**config.mk**
```make
export PLATFORM = asap7
export DESIGN_NAME = dcm_lock_sequencer
export DESIGN_NICKNAME = d
export VERILOG_FILES = /design/src/rtl/dcm_lock_sequencer.sv
export SDC_FILE = /design/constraint.sdc
export NUM_CORES = 1
export LEC_CHECK = 0
export ABC_AREA = 1
export BUFFER_PORTS_ARGS = -buffer_cell BUFx2_ASAP7_75t_R
export CORE_MARGIN = 1
export CORE_UTILIZATION = 45
export CORNER = WC
export CTS_CLUSTER_DIAMETER = 25
export DETAILED_ROUTE_END_ITERATION = 7
export PLACE_DENSITY = 0.66
export SYNTH_ARGS = -nofsm -noshare
export SYNTH_HDL_FRONTEND = slang
export SYNTH_SLANG_ARGS = --single-unit
```
**constraint.sdc**
```tcl
# times in ps, capacitances in fF
create_clock -name BUS_CLK -period 722 [get_ports BUS_CLK]
set_input_delay 108.3 -clock BUS_CLK [delete_from_list [all_inputs] [get_ports BUS_CLK]]
set_output_delay 108.3 -clock BUS_CLK [all_outputs]
set_load 10 [all_outputs]
```
**src/rtl/dcm_lock_sequencer.sv**
```systemverilog
// Brings up two cascaded DCMs: resets each in turn, waits for lock, qualifies stability, retries on failure.
// Optional macro DCM_STATUS_MON_EN treats CLKIN/CLKFX-stopped STATUS bits as a lock drop in STABLE/READY.
module dcm_lock_sequencer #(
   parameter int unsigned RST_CYCLES    = 8,
   parameter int unsigned LOCK_TIMEOUT  = 65535,
   parameter int unsigned MAX_RETRY     = 3,
   parameter int unsigned STABLE_CYCLES = 255
) (
   input  logic        BUS_CLK,
   input  logic        BUS_RST_N,
   input  logic        USER_RST,
   input  logic        U1_LOCKED,
   input  logic [7:0]  U1_STATUS,
   input  logic        U2_LOCKED,
   input  logic [7:0]  U2_STATUS,
   output logic        U1_RST,
   output logic        U2_RST,
   output logic        CLK_READY,
   output logic        FAIL,
   output logic [7:0]  RETRY_CNT,
   output logic [15:0] LOSS_CNT
);

   typedef enum logic [2:0] {
      S_RST1, S_WAIT1, S_RST2, S_WAIT2, S_STABLE, S_READY, S_FAIL
   } state_t;

   localparam logic [15:0] RST_LAST = 16'(RST_CYCLES - 1);
   localparam logic [15:0] TO_LAST  = 16'(LOCK_TIMEOUT - 1);
   localparam logic [15:0] STB_LAST = 16'(STABLE_CYCLES - 1);
   localparam logic [7:0]  RETRY_MAX = 8'(MAX_RETRY);

   state_t      r_state;
   logic [15:0] r_timer;
   logic [1:0]  r_u1_sync, r_u2_sync;
   logic        r_u1_rst, r_u2_rst, r_ready, r_fail;
   logic [7:0]  r_retry;
   logic [15:0] r_loss;

   state_t      w_nxt;
   logic        w_retry, w_loss, w_clk_stop, w_locks_ok;
   logic        w_u1_lk, w_u2_lk;
   logic [7:0]  w_retry_inc;
   logic        w_unused_status;

   // Only STATUS[2:1] can ever matter; the rest is left unconnected on purpose.
   assign w_unused_status = ^{U1_STATUS, U2_STATUS};

   always_ff @(posedge BUS_CLK or negedge BUS_RST_N) begin
      if (!BUS_RST_N) begin
         r_u1_sync <= '0;
         r_u2_sync <= '0;
      end else begin
         r_u1_sync <= {r_u1_sync[0], U1_LOCKED};
         r_u2_sync <= {r_u2_sync[0], U2_LOCKED};
      end
   end

`ifdef DCM_STATUS_MON_EN
   logic [3:0] r_st_meta, r_st_sync;
   always_ff @(posedge BUS_CLK or negedge BUS_RST_N) begin
      if (!BUS_RST_N) begin
         r_st_meta <= '0;
         r_st_sync <= '0;
      end else begin
         r_st_meta <= {U2_STATUS[2:1], U1_STATUS[2:1]};
         r_st_sync <= r_st_meta;
      end
   end
   assign w_clk_stop = |r_st_sync;
`else
   assign w_clk_stop = 1'b0;
`endif

   assign w_u1_lk     = r_u1_sync[1];
   assign w_u2_lk     = r_u2_sync[1];
   assign w_locks_ok  = w_u1_lk & w_u2_lk & ~w_clk_stop;
   assign w_retry_inc = (r_retry == 8'hFF) ? 8'hFF : r_retry + 8'd1;

   // Lock is tested before the timeout so a same-cycle lock always wins.
   always_comb begin
      w_nxt   = r_state;
      w_retry = 1'b0;
      w_loss  = 1'b0;
      if (USER_RST) begin
         w_nxt = S_RST1;
      end else begin
         case (r_state)
            S_RST1:   if (r_timer == RST_LAST) w_nxt = S_WAIT1;
            S_WAIT1:  if (w_u1_lk) w_nxt = S_RST2;
                      else if (r_timer == TO_LAST) w_retry = 1'b1;
            S_RST2:   if (r_timer == RST_LAST) w_nxt = S_WAIT2;
            S_WAIT2:  if (!w_u1_lk) w_retry = 1'b1;
                      else if (w_u2_lk) w_nxt = S_STABLE;
                      else if (r_timer == TO_LAST) w_retry = 1'b1;
            S_STABLE: if (!w_locks_ok) w_retry = 1'b1;
                      else if (r_timer == STB_LAST) w_nxt = S_READY;
            S_READY:  if (!w_locks_ok) begin
                         w_loss = 1'b1;
                         w_nxt  = S_RST1;
                      end
            default:  w_nxt = r_state;
         endcase
         if (w_retry) w_nxt = (w_retry_inc == RETRY_MAX) ? S_FAIL : S_RST1;
      end
   end

   // Outputs are registered from the next state so they switch on the same edge as the state.
   always_ff @(posedge BUS_CLK or negedge BUS_RST_N) begin
      if (!BUS_RST_N) begin
         r_state  <= S_RST1;
         r_timer  <= '0;
         r_u1_rst <= 1'b1;
         r_u2_rst <= 1'b1;
         r_ready  <= 1'b0;
         r_fail   <= 1'b0;
         r_retry  <= '0;
         r_loss   <= '0;
      end else begin
         r_state  <= w_nxt;
         if (USER_RST || (w_nxt != r_state)) r_timer <= '0;
         else if (r_timer != 16'hFFFF)       r_timer <= r_timer + 16'd1;
         r_u1_rst <= (w_nxt == S_RST1) || (w_nxt == S_FAIL);
         r_u2_rst <= (w_nxt == S_RST1) || (w_nxt == S_WAIT1) ||
                     (w_nxt == S_RST2) || (w_nxt == S_FAIL);
         r_ready  <= (w_nxt == S_READY);
         r_fail   <= (w_nxt == S_FAIL);
         if (USER_RST || w_loss) r_retry <= '0;
         else if (w_retry)       r_retry <= w_retry_inc;
         if (w_loss && (r_loss != 16'hFFFF)) r_loss <= r_loss + 16'd1;
      end
   end

   assign U1_RST    = r_u1_rst;
   assign U2_RST    = r_u2_rst;
   assign CLK_READY = r_ready;
   assign FAIL      = r_fail;
   assign RETRY_CNT = r_retry;
   assign LOSS_CNT  = r_loss;

endmodule

```
==> results_dict.tcl, run 1 <==
set metrics [dict create \
    fin_crit_ps 632 \
    die_w_um 12.7 \
    synth_seq_cells 51 \
    viasPerCell 5.81 \
    die_y_um 12.7 \
    wl_m2_um 307 \
    nFillCells 629 \
    cap_violations 0 \
    gp_congestion 0.524 \
    crit_path_start_kind "flop" \
    drc 0 \
    io_buffers 32 \
    hold_class "input port to flop" \
    slew_headroom_pct 34.6 \
    synth.distinct_cells 36 \
    io_pins 49 \
    hpwl_um 596 \
    cts_max_path_buffers 2 \
    cts_buffers 5 \
    setup_slack_ps 90.4 \
    die_area_um2 161 \
    cpMaxStageDelayCell "DFFASRHQNx1" \
    root_buffer "BUFx4" \
    worstSetupPathType "flop to flop" \
    wl_um 759 \
    final_core_util_pct 52.2 \
    mostFrequentLayoutCells "52 x INVx1, 51 x DFFASRHQNx1, 51 x TIEHIx1, 48 x NOR2x1, 39 x NAND2x1" \
    cts_resized 0 \
    regArea_um2 19.3 \
    fp-row-count 39 \
    initial_core_util_pct 46.0 \
    cp_cell_sequence "NOR2x2, NAND2x2, INVx3, NAND2x2, INVx2, NAND2x2, NAND2x1, NAND2x1, OAI21x1, NAND2x2, NAND2x2, BUFx6f, NOR3x2" \
    design.core.area_um2 112 \
    cts_num_sinks 51 \
    worst_path_largest_cell_delay_ps 130 \
    vdd_ir_drop_max_mv 0.725 \
    layout_commonest_cell "INVx1" \
    firstDrtPassIters 4 \
    clk_pin_slew_ps 42 \
    diodes 0 \
    yosysWarnings 1 \
    critPathMaxFanout 12 \
    setup_violations 0 \
    pre_cts_ws_ps 94.7 \
    drtIter0Drc 60 \
    synthToLayoutAreaGrowth_pct 13.3 \
    wl_m4_um 58 \
    timing.final.hold_violations 0 \
    period_share_pct 87.5 \
    netlist_area_um2 51.6 \
    htree_levels 2 \
    timing.hold.ws_ps 20.0 \
    nets 467 \
    async_flop_share_pct 100 \
    cts_tree "done" \
    grt_overflow_total 0 \
    dpl-instance-area_um2 57.6 \
    grt_usage_pct 6.10 \
    cp.arrival_ps 685 \
    multi_input_area_um2 27.9 \
    worst_pin_slew_ps 209 \
    cp.required_ps 775 \
    synth_ff_type "DFFASRHQNx1" \
    power_per_cell_area_mw_per_mm2 1480 \
    postSynthAreaPerCell_um2 0.143 \
    drv_slew 0 \
    cts_setup_buffers 0 \
    ctsHoldBuffers 0 \
    grt_pass1_vias 3051 \
    m3RoutedLength_um 376 \
    outcome "finished, final reports clean" \
    wl_per_cell_um 1.45 \
    leakagePower_nw 664 \
    yosysSeqAreaShare_pct 37.5 \
    grt_max_degree 29 \
    drive_gt1_share_pct 28.9 \
    grt_pass1_wl_um 1330 \
    crit_top_cell "NAND2x2" \
    clk_latency_ps 85 \
    synthCells 361 \
    vias 3050 \
    timing.fmax_mhz 1580 \
    postRouteAntennaNets 0 \
    crit_path_end_kind "flop" \
    rsz0062_at_grt "false" \
    final_area_um2 58.5 \
    finClkSkew_ps 6.56 \
    setup_tns_ps 0 \
]
-- cell usage after synthesis (2+ instances only) --
cell | n | area (um^2)
NOR3x2 | 10 | 2.92
INVx1 | 52 | 2.27
OR3x1 | 2 | 0.175
INVx2 | 5 | 0.292
NOR2x2 | 6 | 0.875
AND2x2 | 19 | 1.66
OA21x2 | 5 | 0.510
NOR3x1 | 11 | 1.76
DFFASRHQNx1 | 51 | 19.3
AND3x1 | 10 | 0.875
NOR2x1 | 48 | 4.20
BUFx2 | 3 | 0.219
BUFx3 | 2 | 0.175
XOR2x2 | 14 | 2.25
INVx4 | 2 | 0.175
NAND2x1 | 39 | 3.41
OAI21x1 | 20 | 2.33
XNOR2x2 | 3 | 0.481
AO21x1 | 6 | 0.525
BUFx12f | 3 | 0.787
AO22x1 | 5 | 0.656
AOI21x1 | 17 | 1.98
INVx3 | 3 | 0.219
NAND3x1 | 4 | 0.642
NAND2x2 | 10 | 1.46
-- per-stage QoR --
step,std cells,power (mW)
after floorplan,411,0.0497
after global placement,517,0.0516
after detailed placement,517,0.0516
after CTS,525,0.0877
after global routing,525,0.0901
final,525,0.0866
-- report_power, final --
group,total [mW],internal [mW],switching [mW]
clock network,0.0364,0.0165,0.0199
registers,0.0421,0.0412,0.000710
logic,0.00820,0.00183,0.00583
total,0.0866,0.0595,0.0265
-- metal layers --
layer / part of all wire, % / up-vias / GRT usage (%)
M5: 2.1 / 0 / 1.64
M4: 7.6 / 20 / 2.12
M3: 50 / 101 / 12.3
M6: 0 / 0 / 0
M7: 0 / - / 0
M1: - / 1227 / -
M2: 40 / 1702 / 13.9
-- worst max-delay path, delay by kind of cell (launching register included) --
family                 cells  cell delay [ps]
AOI/OAI and AO/OA          1               38
buffers and inverters      3              111
DFF                        1              130
and+or+nand+nor            9              317
-- state kept, by name, indices dropped and copies added (netlist names), 2 cells and up --
name	cells
r_timer	16
LOSS_CNT	16
r_state	3
RETRY_CNT	8
r_u2_sync	2
r_u1_sync	2
-- final timing paths --
path	from	slack, ps	cells past startpoint	to
min in group asynchronous	BUS_RST_N	52	1	r_timer[9]
setup / recovery	RETRY_CNT[0]	90	13	r_timer[12]
hold reg to reg	r_u1_sync[0]	67	1	r_u1_sync[1]
hold / removal	U2_LOCKED	20	1	r_u2_sync[0]
setup reg to reg	RETRY_CNT[0]	90	13	r_timer[12]
max in group asynchronous	BUS_RST_N	521	2	LOSS_CNT[2]
-- kinds of logic after synthesis --
kind of cell,synth area share [%]
AO/OA/AOI/OAI,12.4
flip-flops,37.5
other,0.0848
adder cells (fa/ha/maj),0.254
XOR/XNOR,5.29
AND/OR/NAND/NOR,36.2
buffers and inverters,8.31
-- area by class of cell --
cell class / instances / area share, %
clock buffer: 8 / 1.47
tap: 78 / 3.89
tie: 51 / 3.82
sequential: 51 / 33.1
multi-input combinational: 238 / 47.8
timing repair buffer: 37 / 4.91
inverter: 62 / 5.06
Note: power is estimated with default switching activity, not from simulation.
==> run 2: changes to the inputs <==
--- a/config.mk
+++ b/config.mk
@@ -6,7 +6,7 @@
 export NUM_CORES = 1
 export LEC_CHECK = 0
 export ABC_AREA = 1
-export BUFFER_PORTS_ARGS = -buffer_cell BUFx2_ASAP7_75t_R
+export BUFFER_PORTS_ARGS = -buffer_cell BUFx4_ASAP7_75t_R
 export CORE_MARGIN = 1
 export CORE_UTILIZATION = 45
 export CORNER = WC
==> results_dict.tcl, run 2 (synthesis gave the netlist of run 1 again) <==
set metrics [dict create \
    grt_max_degree 52 \
    p_clk_share_pct 42.5 \
    grt_overflow_total 0 \
    grt_pass1_vias 2991 \
    hpwl_um 575 \
    r2r-start "r_state[0]" \
    wl_m2_um 296 \
    nFillCells 593 \
    vdd_ir_drop_max_mv 1.01 \
    ctsHoldBuffers 0 \
    grt_usage_pct 5.90 \
    comb_power_share_pct 9.5 \
    wl_m4_um 49 \
    cts_resized 0 \
    critPathMaxFanout 9 \
    setup_violations 0 \
    cts_tree "done" \
    cts_max_path_buffers 2 \
    root_buffer "BUFx4" \
    p_seq_share_pct 48.0 \
    worstSetupPathType "flop to flop" \
    p_int_mw 0.0588 \
    m3RoutedLength_um 370 \
    leakagePower_nw 708 \
    cp.arrival_ps 705 \
    cts_num_sinks 51 \
    initial_core_util_pct 46.0 \
    diodes 0 \
    rrSetupSlack_ps 97 \
    cap_violations 0 \
    rsz0062_at_grt "false" \
    layout_commonest_cell "INVx1" \
    io_pins 49 \
    setup_slack_ps 96.9 \
    fin_crit_ps 625 \
    timing.fmax_mhz 1600 \
    worst_pin_slew_ps 186 \
    fp-row-count 39 \
    cts_setup_buffers 0 \
    p_sw_mw 0.0281 \
    design.core.area_um2 112 \
    power_per_cell_area_mw_per_mm2 1480 \
    swShare_pct 32.1 \
    htree_levels 2 \
    slew_headroom_pct 41.7 \
    grt_pass1_wl_um 1270 \
    drive_gt1_share_pct 28.7 \
    drtIter0Drc 29 \
    setup_tns_ps 0 \
    rr_worst_depth 10 \
    nets 466 \
    outcome "finished, final reports clean" \
    die_y_um 12.7 \
    gp_congestion 0.534 \
    crit_path_end_kind "flop" \
    crit_path_start_kind "flop" \
    clk_latency_ps 87 \
    cp.required_ps 802 \
    postRouteAntennaNets 0 \
    die_area_um2 161 \
    timing.hold.ws_ps 29.5 \
    cts_buffers 5 \
    viasPerCell 5.68 \
    clk_pin_slew_ps 47 \
    wl_per_cell_um 1.40 \
    synthToLayoutAreaGrowth_pct 15.0 \
    drv_slew 0 \
    mostFrequentLayoutCells "52 x INVx1, 51 x DFFASRHQNx1, 51 x TIEHIx1, 48 x NOR2x1, 39 x NAND2x1" \
    drc 0 \
    die_w_um 12.7 \
    firstDrtPassIters 2 \
    timing.final.hold_violations 0 \
    io_buffers 32 \
    finClkSkew_ps 8.08 \
    r2r-end "r_timer[12]" \
    holdPathEnd "r_u1_sync[0]" \
    hold_class "input port to flop" \
    vias 2974 \
    period_share_pct 86.6 \
    holdPathStages 1 \
    wl_um 736 \
    pre_cts_ws_ps 100 \
    min_from "U1_LOCKED" \
    total_power_mw 0.0876 \
]
run 2: changes by cell type in the layout (fill, tap and decap cells not counted):
| cell | delta |
|---|---|
| BUFx2 | -34 |
| BUFx4 | +32 |
| BUFx5 | -1 |
| INVx3 | +1 |
| INVx5 | +1 |
run 2: worst max-delay path by stage:
| stage | startpoint | end | slack (ps) | cells after the start |
|---|---|---|---|---|
| 2_1_floorplan | LOSS_CNT[5] | LOSS_CNT[13] | 169 | 9 |
| 3_3_place_gp | r_state[2] | r_timer[12] | 103 | 11 |
| 3_5_place_dp | r_state[2] | r_timer[12] | 100 | 11 |
| 4_1_cts | r_state[0] | r_timer[12] | 93 | 10 |
| 5_1_grt | r_state[0] | r_timer[12] | 65 | 10 |
| 6_report | r_state[0] | r_timer[12] | 97 | 10 |
run 2: critical path, stage by stage, from the launching register on:
cell	delay, ps
DFFASRHQNx1	156
NOR2x1	57
NAND3x1	52
INVx1	25
AOI21x1	54
NOR2x1	39
AOI21x1	45
NAND2x2	23
NAND2x2	57
BUFx5	78
NOR3x2	23
run 2: cell type report:
class                           instances  area, um^2  area share (%)
Clock buffer                            6       0.714            1.20
Multi-Input combinational cell        238        27.9            47.1
Tap cell                               78        2.27            3.84
Timing Repair Buffer                   36        3.69            6.22
Clock inverter                          2       0.175           0.295
Inverter                               62        2.96            4.99
Sequential cell                        51        19.3            32.6
Tie cell                               51        2.23            3.76
run 2: per-stage QoR:
step | utilization [%] | instance area, um^2 | cells
2_1_floorplan | - | 53.8 | 411
3_3_place_gp | 52.1 | 58.4 | 516
3_5_place_dp | 52.1 | 58.4 | 516
4_1_cts | 52.9 | 59.3 | 524
5_1_grt | 52.9 | 59.3 | 524
6_report | 52.9 | 59.3 | 524
run 2: power by group through the flow:
stage	logic [mW]	registers [mW]	clock network [mW]
2_1_floorplan	0.00632	0.0434	0
3_3_place_gp	0.00832	0.0434	0
3_5_place_dp	0.00834	0.0435	0
4_1_cts	0.00837	0.0421	0.0381
5_1_grt	0.00895	0.0421	0.0402
6_report	0.00831	0.0420	0.0373
run 2: routing by layer:
metal  up-vias  part of all wire [%]  GRT usage, %
M3          86                    50          11.8
M7           -                     0             0
M2        1643                    40          13.4
M6           0                     0             0
M1        1226                     -             -
M4          19                   6.7          2.00
M5           0                   2.6          1.79
